`src/rtl/lmt_entry_writer.sv`:
```
// rtl/lmt_entry_writer.sv - buffers LMT entries and splits them into per-slice PMT row writes
//
// Purpose: accepts 64-bit logical match table entries, queues them in a small
// FIFO together with the LMT's mapping (used, width gear, depth gear) sampled
// at acceptance, and issues one physical TCAM write per width slice.
//
// Optional build macro: LMT_WR_PARITY_EN adds output pmt_wr_parity.
//
// Ports:
//   clk, rst                         clock, synchronous active-high reset
//   lmt_entry_valid/_ready           upstream entry handshake (ready = FIFO not full)
//   lmt_entry_id/_addr/_data/_mask   entry target LMT, logical row, key and mask
//   lmt_used, lmt_width_gear,        per-LMT mapping: enable, log2 slice count,
//   lmt_depth_gear                   log2 depth-block count
//   pmt_wr_valid/_ready              downstream write handshake
//   pmt_wr_lmt/_col/_blk/_addr       write target: LMT, slice, depth block, row
//   pmt_wr_data/_mask                slice payload
//   busy                             entry in flight or queued
//   drop_cnt, err_cnt                saturating counters: overflow drops, illegal entries
//   pmt_wr_parity                    (LMT_WR_PARITY_EN) XOR of {pmt_wr_data, pmt_wr_mask}
module lmt_entry_writer #(
  parameter int MAX_LMTS   = 5,
  parameter int PMT_WIDTH  = 32,
  parameter int PMT_DEPTH  = 32,
  parameter int FIFO_DEPTH = 4
) (
  input  logic                    clk,
  input  logic                    rst,
  input  logic                    lmt_entry_valid,
  input  logic [2:0]              lmt_entry_id,
  input  logic [8:0]              lmt_entry_addr,
  input  logic [63:0]             lmt_entry_data,
  input  logic [63:0]             lmt_entry_mask,
  output logic                    lmt_entry_ready,
  input  logic [MAX_LMTS-1:0]     lmt_used,
  input  logic [MAX_LMTS*2-1:0]   lmt_width_gear,
  input  logic [MAX_LMTS*3-1:0]   lmt_depth_gear,
  output logic                    pmt_wr_valid,
  input  logic                    pmt_wr_ready,
  output logic [2:0]              pmt_wr_lmt,
  output logic [1:0]              pmt_wr_col,
  output logic [2:0]              pmt_wr_blk,
  output logic [$clog2(PMT_DEPTH)-1:0] pmt_wr_addr,
  output logic [PMT_WIDTH-1:0]    pmt_wr_data,
  output logic [PMT_WIDTH-1:0]    pmt_wr_mask,
  output logic                    busy,
  output logic [7:0]              drop_cnt,
  output logic [7:0]              err_cnt
`ifdef LMT_WR_PARITY_EN
  ,
  output logic                    pmt_wr_parity
`endif
);

  localparam int PTR_W = (FIFO_DEPTH > 1) ? $clog2(FIFO_DEPTH) : 1;
  localparam int ROW_W = $clog2(PMT_DEPTH);

  typedef struct packed {
    logic [2:0]  id;
    logic [8:0]  addr;
    logic [63:0] data;
    logic [63:0] mask;
    logic        used;
    logic [1:0]  wg;
    logic [2:0]  dg;
  } entry_t;

  typedef enum logic {ST_IDLE, ST_ISSUE} state_t;

  // Entry FIFO
  entry_t           fifo_mem [FIFO_DEPTH];
  logic [PTR_W-1:0] wr_ptr_q, rd_ptr_q;
  logic [PTR_W:0]   cnt_q, cnt_d;
  logic             full, empty, push, pop;
  entry_t           push_entry, head;

  // FSM and working registers
  state_t           state_q;
  logic [1:0]       k_q;
  logic             w_wide_q;
  logic [2:0]       w_id_q;
  logic [2:0]       w_blk_q;
  logic [ROW_W-1:0] w_row_q;
  logic [63:0]      w_data_q, w_mask_q;

  // Registered outputs
  logic                 pmt_wr_valid_q;
  logic [2:0]           pmt_wr_lmt_q;
  logic [1:0]           pmt_wr_col_q;
  logic [2:0]           pmt_wr_blk_q;
  logic [ROW_W-1:0]     pmt_wr_addr_q;
  logic [PMT_WIDTH-1:0] pmt_wr_data_q, pmt_wr_mask_q;
  logic [7:0]           drop_cnt_q, err_cnt_q;

  // Head decode
  logic [8:0]       head_blk;
  logic [ROW_W-1:0] head_row;
  logic             head_legal;

  // Mapping fields for the LMT addressed by the incoming entry; ids beyond
  // MAX_LMTS see used=0 and are therefore rejected as illegal at pop time.
  logic       sel_used;
  logic [1:0] sel_wg;
  logic [2:0] sel_dg;

  always_comb begin
    sel_used = 1'b0;
    sel_wg   = 2'd0;
    sel_dg   = 3'd0;
    for (int i = 0; i < MAX_LMTS; i++) begin
      if (lmt_entry_id == 3'(i)) begin
        sel_used = lmt_used[i];
        sel_wg   = lmt_width_gear[i*2 +: 2];
        sel_dg   = lmt_depth_gear[i*3 +: 3];
      end
    end
  end

  assign full            = (cnt_q == (PTR_W+1)'(FIFO_DEPTH));
  assign empty           = (cnt_q == '0);
  assign lmt_entry_ready = ~full;
  assign push            = lmt_entry_valid & ~full;
  assign pop             = (state_q == ST_IDLE) & ~empty;

  always_comb begin
    push_entry      = '0;
    push_entry.id   = lmt_entry_id;
    push_entry.addr = lmt_entry_addr;
    push_entry.data = lmt_entry_data;
    push_entry.mask = lmt_entry_mask;
    push_entry.used = sel_used;
    push_entry.wg   = sel_wg;
    push_entry.dg   = sel_dg;
  end

  always_comb begin
    cnt_d = cnt_q + (PTR_W+1)'(push) - (PTR_W+1)'(pop);
  end

  assign head       = fifo_mem[rd_ptr_q];
  assign head_blk   = 9'(head.addr / PMT_DEPTH);
  assign head_row   = ROW_W'(head.addr % PMT_DEPTH);
  assign head_legal = head.used && (head.wg <= 2'd1) &&
                      ({23'd0, head_blk} < (32'd1 << head.dg));

  // Slice 0 is the most significant word of the entry.
  function automatic logic [PMT_WIDTH-1:0] pick_slice(input logic [63:0] v, input logic sel);
    return sel ? v[63-PMT_WIDTH -: PMT_WIDTH] : v[63 -: PMT_WIDTH];
  endfunction

  always_ff @(posedge clk) begin
    if (push) begin
      fifo_mem[wr_ptr_q] <= push_entry;
    end
  end

  always_ff @(posedge clk) begin
    if (rst) begin
      wr_ptr_q       <= '0;
      rd_ptr_q       <= '0;
      cnt_q          <= '0;
      state_q        <= ST_IDLE;
      k_q            <= 2'd0;
      w_wide_q       <= 1'b0;
      w_id_q         <= 3'd0;
      w_blk_q        <= 3'd0;
      w_row_q        <= '0;
      w_data_q       <= 64'd0;
      w_mask_q       <= 64'd0;
      pmt_wr_valid_q <= 1'b0;
      pmt_wr_lmt_q   <= 3'd0;
      pmt_wr_col_q   <= 2'd0;
      pmt_wr_blk_q   <= 3'd0;
      pmt_wr_addr_q  <= '0;
      pmt_wr_data_q  <= '0;
      pmt_wr_mask_q  <= '0;
      drop_cnt_q     <= 8'd0;
      err_cnt_q      <= 8'd0;
    end else begin
      cnt_q <= cnt_d;
      if (push) begin
        wr_ptr_q <= wr_ptr_q + 1'b1;
      end
      if (pop) begin
        rd_ptr_q <= rd_ptr_q + 1'b1;
      end
      if (lmt_entry_valid && full && (drop_cnt_q != 8'hFF)) begin
        drop_cnt_q <= drop_cnt_q + 8'd1;
      end

      case (state_q)
        ST_IDLE: begin
          pmt_wr_valid_q <= 1'b0;
          if (!empty) begin
            k_q      <= 2'd0;
            w_wide_q <= head.wg[0];
            w_id_q   <= head.id;
            w_blk_q  <= head_blk[2:0];
            w_row_q  <= head_row;
            w_data_q <= head.data;
            w_mask_q <= head.mask;
            if (head_legal) begin
              state_q <= ST_ISSUE;
            end else if (err_cnt_q != 8'hFF) begin
              err_cnt_q <= err_cnt_q + 8'd1;
            end
          end
        end
        ST_ISSUE: begin
          if (!pmt_wr_valid_q) begin
            // First cycle in ISSUE: present slice 0 from the working registers.
            pmt_wr_valid_q <= 1'b1;
            pmt_wr_lmt_q   <= w_id_q;
            pmt_wr_col_q   <= k_q;
            pmt_wr_blk_q   <= w_blk_q;
            pmt_wr_addr_q  <= w_row_q;
            pmt_wr_data_q  <= pick_slice(w_data_q, k_q[0]);
            pmt_wr_mask_q  <= pick_slice(w_mask_q, k_q[0]);
          end else if (pmt_wr_ready) begin
            k_q <= k_q + 2'd1;
            if (k_q[0] == w_wide_q) begin
              pmt_wr_valid_q <= 1'b0;
              state_q        <= ST_IDLE;
            end else begin
              pmt_wr_col_q  <= k_q + 2'd1;
              pmt_wr_data_q <= pick_slice(w_data_q, 1'b1);
              pmt_wr_mask_q <= pick_slice(w_mask_q, 1'b1);
            end
          end
        end
        default: state_q <= ST_IDLE;
      endcase
    end
  end

  assign pmt_wr_valid = pmt_wr_valid_q;
  assign pmt_wr_lmt   = pmt_wr_lmt_q;
  assign pmt_wr_col   = pmt_wr_col_q;
  assign pmt_wr_blk   = pmt_wr_blk_q;
  assign pmt_wr_addr  = pmt_wr_addr_q;
  assign pmt_wr_data  = pmt_wr_data_q;
  assign pmt_wr_mask  = pmt_wr_mask_q;
  assign drop_cnt     = drop_cnt_q;
  assign err_cnt      = err_cnt_q;
  assign busy         = (state_q != ST_IDLE) | ~empty;

`ifdef LMT_WR_PARITY_EN
  assign pmt_wr_parity = ^{pmt_wr_data_q, pmt_wr_mask_q};
`endif

endmodule

```
`config.mk`:
```
export PLATFORM = asap7
export DESIGN_NAME = lmt_entry_writer
export DESIGN_NICKNAME = d
export VERILOG_FILES = /design/src/rtl/lmt_entry_writer.sv
export SDC_FILE = /design/constraint.sdc
export NUM_CORES = 1
export LEC_CHECK = 0
export BUFFER_PORTS_ARGS = -buffer_cell BUFx2_ASAP7_75t_R
export CAP_MARGIN = 20
export CORE_UTILIZATION = 51
export CORNER = BC
export CTS_BUF_LIST = BUFx4_ASAP7_75t_R BUFx8_ASAP7_75t_R
export DETAILED_ROUTE_END_ITERATION = 12
export GPL_TIMING_DRIVEN = 1
export MAX_ROUTING_LAYER = M5
export PLACE_DENSITY = 0.78
export SETUP_SLACK_MARGIN = 5.0
export SYNTH_ARGS = -nofsm -noshare
export SYNTH_HDL_FRONTEND = slang
export SYNTH_SLANG_ARGS = --single-unit
```
`constraint.sdc`:
```
# times in ps, capacitances in fF
create_clock -name clk -period 280 [get_ports clk]
set_input_delay 56 -clock clk [delete_from_list [all_inputs] [get_ports clk]]
set_output_delay 56 -clock clk [all_outputs]
set_load 3 [all_outputs]
```
# Word level (Yosys, flattened, before mapping)
# Memory sizes are Yosys's and may differ from the RTL's. A register that Yosys moved wholly into a read port is not among the register bits.
# Index checks and enable logic that the tools add are counted.
[classes]
add_sub_neg = 7
order_cmp = 2
eq_ne = 13
shifts = 1
mux = 41
n_bitwise = 8
reduce_logical = 11
[ops]
columns = ["cell", "count"]
rows = [
  ["32-bit 2-to-1 mux", 8],
  ["4-bit by 32-bit < comparator with 1-bit output", 1],
  ["1-bit by 3-bit left shift with 32-bit output, first input constant", 1],
  ["2-bit 2-to-1 mux", 13],
  ["8-bit by 1-bit adder with 8-bit output, second input constant", 2],
  ["8-bit inequality test, second input constant", 2],
  ["3-bit 2-to-1 mux", 5],
  ["1-bit 2-to-1 mux", 12],
  ["2-bit inequality test, second input constant", 4],
  ["2-bit by 1-bit adder with 2-bit output, second input constant", 3],
  ["3-bit by 2-bit equality test with 1-bit output, second input constant", 2],
  ["3-bit equality test, second input constant", 2],
  ["3-bit zero test", 2],
  ["3-bit AND reduction", 2],
  ["1-bit NOT", 5],
  ["1-bit logical AND", 4],
  ["1-bit case mux with 2 select lines", 2],
  ["2-bit case mux with 2 select lines", 1],
  ["2-bit AND reduction", 2],
  ["4-bit AND reduction", 1],
  ["3-bit by 1-bit adder with 3-bit output", 1],
  ["3-bit by 1-bit equality test with 1-bit output, second input constant", 1],
  ["3-bit by 1-bit subtractor with 3-bit output", 1],
  ["1-bit AND", 2],
  ["other kinds (4)", 4],
]
[totals]
reg_bits = 244
mem_bits_rw = 584
in_bits = 174
elab_cells = 104
n_memories = 1
[memory_table]
columns = ["name", "depth", "word_bits", "read_ports", "rd_ports_with_merged_regs", "wr", "line_no", "source"]
rows = [
  ["fifo_mem", 4, 146, 1, 1, 1, "71", "entry_t fifo_mem [FIFO_DEPTH];"],
]

# Logic depth before layout (Yosys ltp)
[logic_depth]
word_depth = 6
ltp_mapped = 9

# Least setup slack after synthesis
# Ideal clock, no wire load.
[synth_timing]
path_kind = "register -> register"
start = "register cnt_q[0]"
end = "register cnt_q[2]"
setup_time_ps = 15.0
arrival_ps = 237.0
required_ps = 265.0
setup_slack_ps = 28.0
path_stages_with_launch = 10
synth_period_minus_slack_ps = 252.0
cell_sequence = "DFFHQNx1 NAND2x1 OA21x2 BUFx2 XNOR2x2 OR2x2 FAx1 XNOR2x2 XNOR2x2 AND2x2"
[synth_via]
elab_chain_len = 5
elab_cells_between_ends = 8
classes_between = "add/sub (2); eq/ne (1); bitwise (4); reduce/logical (1)"
[synth_rtl]
columns = ["item", "line_no", "source"]
rows = [
  ["start: declaration", "73", "logic [PTR_W:0] cnt_q, cnt_d;"],
  ["start signal: assignment", "180", "cnt_q <= cnt_d;"],
  ["3-bit equality test", "119", "assign full = (cnt_q == (PTR_W+1)'(FIFO_DEPTH));"],
  ["1-bit NOT", "122", "assign push = lmt_entry_valid & ~full;"],
  ["1-bit AND", "122", ""],
  ["3-bit by 1-bit adder with 3-bit output", "137", "cnt_d = cnt_q + (PTR_W+1)'(push) - (PTR_W+1)'(pop);"],
  ["3-bit by 1-bit subtractor with 3-bit output *", "137", ""],
]
# Every way passes the cells marked *; elsewhere a longest branch is shown, timed or not.
# A chain may end at the register's enable or synchronous reset.

==> reports/summary.txt <==
YOSYS
-----------------------------------------------------------------------------------------
Combined area of all synthesized cells                                            530 um2
Main flop type after synthesis                                                   DFFHQNx1
Synthesized net count                                                                4324
Average cell area after synthesis                                               0.128 um2
Proportion of register bits with asynchronous set or reset after synthesis             0%
Post-synthesis sequential area ratio                                                45.7%
Synthesis Warnings                                                                      1
Yosys top cell area share                                                           45.7%
Cell taking the most area after synthesis                                        DFFHQNx1
Count of different cell masters after synthesis                                        39
Main area contributors after synthesis                                       DFFHQNx1 (46%), OA211x2 (11%), AO21x1 (11%)
Post-synthesis instance total                                                        4149
Register bit total from synthesis                                                     830

FINAL LAYOUT
-----------------------------------------------------------------------------------------
Fillers                                                                              5143
Area used by sequential logic in the layout                                       242 um2
Count of inserted antenna diode cells                                                   0
Combined area of the multi-input logic cells                                      241 um2
Final instance area                                                               584 um2
Area added between synthesis and finish                                             10.3%
Share of final-layout standard cells stronger than drive strength 1                 35.2%
Non-Filler Instances                                                                 4800
Net count reported at finish                                                         4607
Final core utilization                                                              56.5%

DIE
-----------------------------------------------------------------------------------------
Die area                                                                      0.00117 mm2
Y dimension of the die                                                            34.2 um
Cell row count                                                                        119
Core footprint                                                                0.00103 mm2
Die W                                                                             34.2 um
Initial core utilization                                                            51.2%
Boundary Pins                                                                         270

PLACED DESIGN
-----------------------------------------------------------------------------------------
Post-placement cell count                                                            4498
Placement Cell Area                                                               550 um2
Last weighted congestion value of the routability-driven placer                     0.642
I/O Buffers                                                                           269
DP HPWL                                                                           7.71 mm

DRT
-----------------------------------------------------------------------------------------
M2 Routed Length                                                                  4.57 mm
Via total after detailed routing                                                    36.9k
Amount of wire on M4 after detailed routing                                       1.28 mm
Ratio of routed vias to standard cells                                               7.69
# DRC                                                                                   0
Initial drt markers                                                                  1021
Count of nets left with antenna violations after detail routing                         0
M3 routed WL                                                                      5.64 mm
Final routed wirelength across all metal layers                                   11.9 mm
Per-cell routed wire length                                                       2.48 um
Router iterations before antenna repair                                                 6

STA
-----------------------------------------------------------------------------------------
Maximum operating frequency                                                      3740 MHz
Shortest period the worst path allows                                              267 ps
Final max-slew violation count                                                          0
Least-Margin Pin Slew                                                              168 ps
Final Cycle Share                                                                   95.5%
Max_slew headroom                                                                   47.5%
Setup Skew                                                                        6.28 ps
Setup repair after global routing missed its margin                                 false
Final setup fails                                                                       0
Setup TNS                                                                            0 ps
Hold violation total from the final report                                              0

CLOCK TREE
-----------------------------------------------------------------------------------------
CTS H-tree lvls                                                                         3
Clock tree from TritonCTS                                                            done
CTS root buf                                                                        BUFx8
Clock buffer count from CTS                                                            93
Clock latency on the worst-skew pair                                                74 ps
Clock slew seen by the registers of the worst setup and hold paths                  11 ps
Largest buffer count on any clock path                                                  3
Sinks on the clock net                                                                830

WORST HOLD PATH
-----------------------------------------------------------------------------------------
Hold path startpoint                                                         lmt_entry_data[57]
Hold Crit Depth                                                                         3
Worst Hold Path EP                                                           fifo_mem[0][127]
Classification of the worst-slack hold path                                  primary input to flip-flop

GLOBAL ROUTE
-----------------------------------------------------------------------------------------
Remaining global-route overflow                                                         0
Via count of the first global-routing pass                                          33.6k
Pin count of the biggest net entering global routing                                  151
Wire length of the first global-routing pass                                      18.2 mm
Global routing usage summed across all routing layers                               15.4%

SETUP PATH
-----------------------------------------------------------------------------------------
CP Class                                                                     flip-flop to flip-flop
R2R setup slack                                                                     13 ps
Worst Path Max Fanout                                                                  84
Worst reg2reg path depth                                                                5
Required time worst endpoint                                                       348 ps
Nature of the critical path startpoint                                          flip-flop
Arr. time, crit path                                                               335 ps
RR Endpoint                                                                   w_data_q[4]
Worst Setup End Kind                                                            flip-flop

PWR
-----------------------------------------------------------------------------------------
Peak supply drop                                                                  14.3 mV
Power density of the placed cells                                            37100 mW/mm2
Leakage dissipation                                                                371 nW

JOB
-----------------------------------------------------------------------------------------
Maximum Capacitance Violations                                                          0

OUTCOME
-----------------------------------------------------------------------------------------
Outcome                                                                         completed

## worst max path at each step
stage / from / to / slack (ps) / cells after the start
3_5_place_dp: cnt_q[0] / fifo_mem[0][87] / 33 / 7
3_3_place_gp: cnt_q[0] / fifo_mem[1][86] / 38 / 8
6_report: flip-flop / w_data_q[4] / 13 / 5
4_1_cts: pmt_wr_valid / pmt_wr_valid / 11 / 3
5_1_grt: cnt_q[0] / fifo_mem[0][83] / 7 / 7
2_1_floorplan: cnt_q[0] / cnt_q[2] / 28 / 9
## stage by stage
step,setup slack (ps),power [mW],hold WS (ps)
3_5_place_dp,33.3,18.0,40.0
5_1_grt,6.60,22.3,3.89
4_1_cts,10.6,21.7,2.60
3_3_place_gp,38.0,17.9,40.2
2_1_floorplan,28.0,16.8,39.0
6_report,12.7,21.7,11.2
## what timing repair did
item,CTS,global route
endpoints found under the hold margin,276,0
resized for setup,2,1
hold buffers,137,0
setup endpoints to repair,1,7
setup buffers,0,0
gates cloned,0,0
## state kept, by name (all words and copies together) (netlist names), 5 cells and up, named ones only
register	flops
w_row_q	5
w_mask_q	64
pmt_wr_mask	32
pmt_wr_data	32
drop_cnt	8
pmt_wr_addr	5
fifo_mem	584
w_data_q	64
err_cnt	8
## final cells by class
| type | instances | share of cell area (%) |
|---|---|---|
| well taps | 298 | 1.49 |
| repair buffers | 515 | 7.56 |
| flip-flops and latches | 830 | 41.4 |
| multi-input cells | 2455 | 41.3 |
| clock inverters | 19 | 0.272 |
| clock buffers | 146 | 3.95 |
| inverters | 537 | 4.03 |
## per-layer routing
metal | GRT usage, % | share of wire (%) | up-vias
M1 | - | - | 14400
M2 | 28.8 | 38 | 20000
M3 | 23.7 | 47 | 2285
M4 | 2.50 | 11 | 308
M5 | 2.92 | 3.3 | 0
M6 | - | 0 | 0
M7 | - | 0 | -
## cells in the final DEF, fill, tap and decap left out, types with 7 or more instances in the layout
cell type | netlist | layout
AO21x1 | 656 | 656
INVx1 | 536 | 534
AOI21x1 | 9 | 9
INVx3 | 0 | 9
BUFx6f | 1 | 56
AOI211x1 | 67 | 67
NAND2x1 | 315 | 311
AND2x2 | 312 | 312
OA211x2 | 505 | 505
AND3x1 | 23 | 19
OR3x1 | 158 | 158
BUFx8 | 0 | 112
INVx2 | 1 | 9
NOR2x1 | 295 | 295
XNOR2x2 | 7 | 7
OR2x2 | 11 | 11
AO211x2 | 7 | 7
OA21x2 | 31 | 31
AOI22x1 | 7 | 7
DFFHQNx1 | 830 | 826
BUFx2 | 311 | 405
BUFx3 | 15 | 48
BUFx4 | 0 | 34
## worst max-delay path, cell delays in order, from the launching register on
cell,delay (ps)
DFFHQNx3,65
BUFx6f,26
BUFx24,24
OA211x2,50
OR3x1,22
OA211x2,26
## synth_stat cells, types with 3 or more instances
cell type,instances
XOR2x2,3
DFFHQNx1,830
XNOR2x2,7
AND4x1,4
AND4x2,5
AND3x1,23
NOR2x1,295
AO211x2,7
AOI211x1,67
INVx1,536
BUFx2,311
NAND2x1,315
OA21x2,31
OR3x1,158
AND2x2,312
OAI22x1,6
AOI22x1,7
OAI21x1,6
AO32x1,6
OA211x2,505
OR2x2,11
BUFx3,15
OR4x1,4
AO21x1,656
NAND3x1,4
AOI21x1,9
## logic make-up (layout without fill, tap and decap cells)
| family | Yosys count | in the layout | synth area share, % |
|---|---|---|---|
| AOI/OAI and AO/OA | 1305 | 1305 | 26.0 |
| adders and majority gates | 1 | 1 | 0.0385 |
| xor gates and xnor gates | 10 | 10 | 0.303 |
| buffers and inverters | 864 | 1217 | 8.99 |
| and+or+nand+nor | 1139 | 1139 | 19.0 |
| DFF | 830 | 830 | 45.7 |
## power breakdown
| part | total (mW) | switching, mW | internal, mW |
|---|---|---|---|
| combinational | 8.61 | 4.06 | 4.55 |
| sequential | 9.35 | 1.23 | 8.11 |
| clock | 3.73 | 1.62 | 2.11 |
| total | 21.7 | 6.92 | 14.8 |
Note: power is estimated with default switching activity, not from simulation.
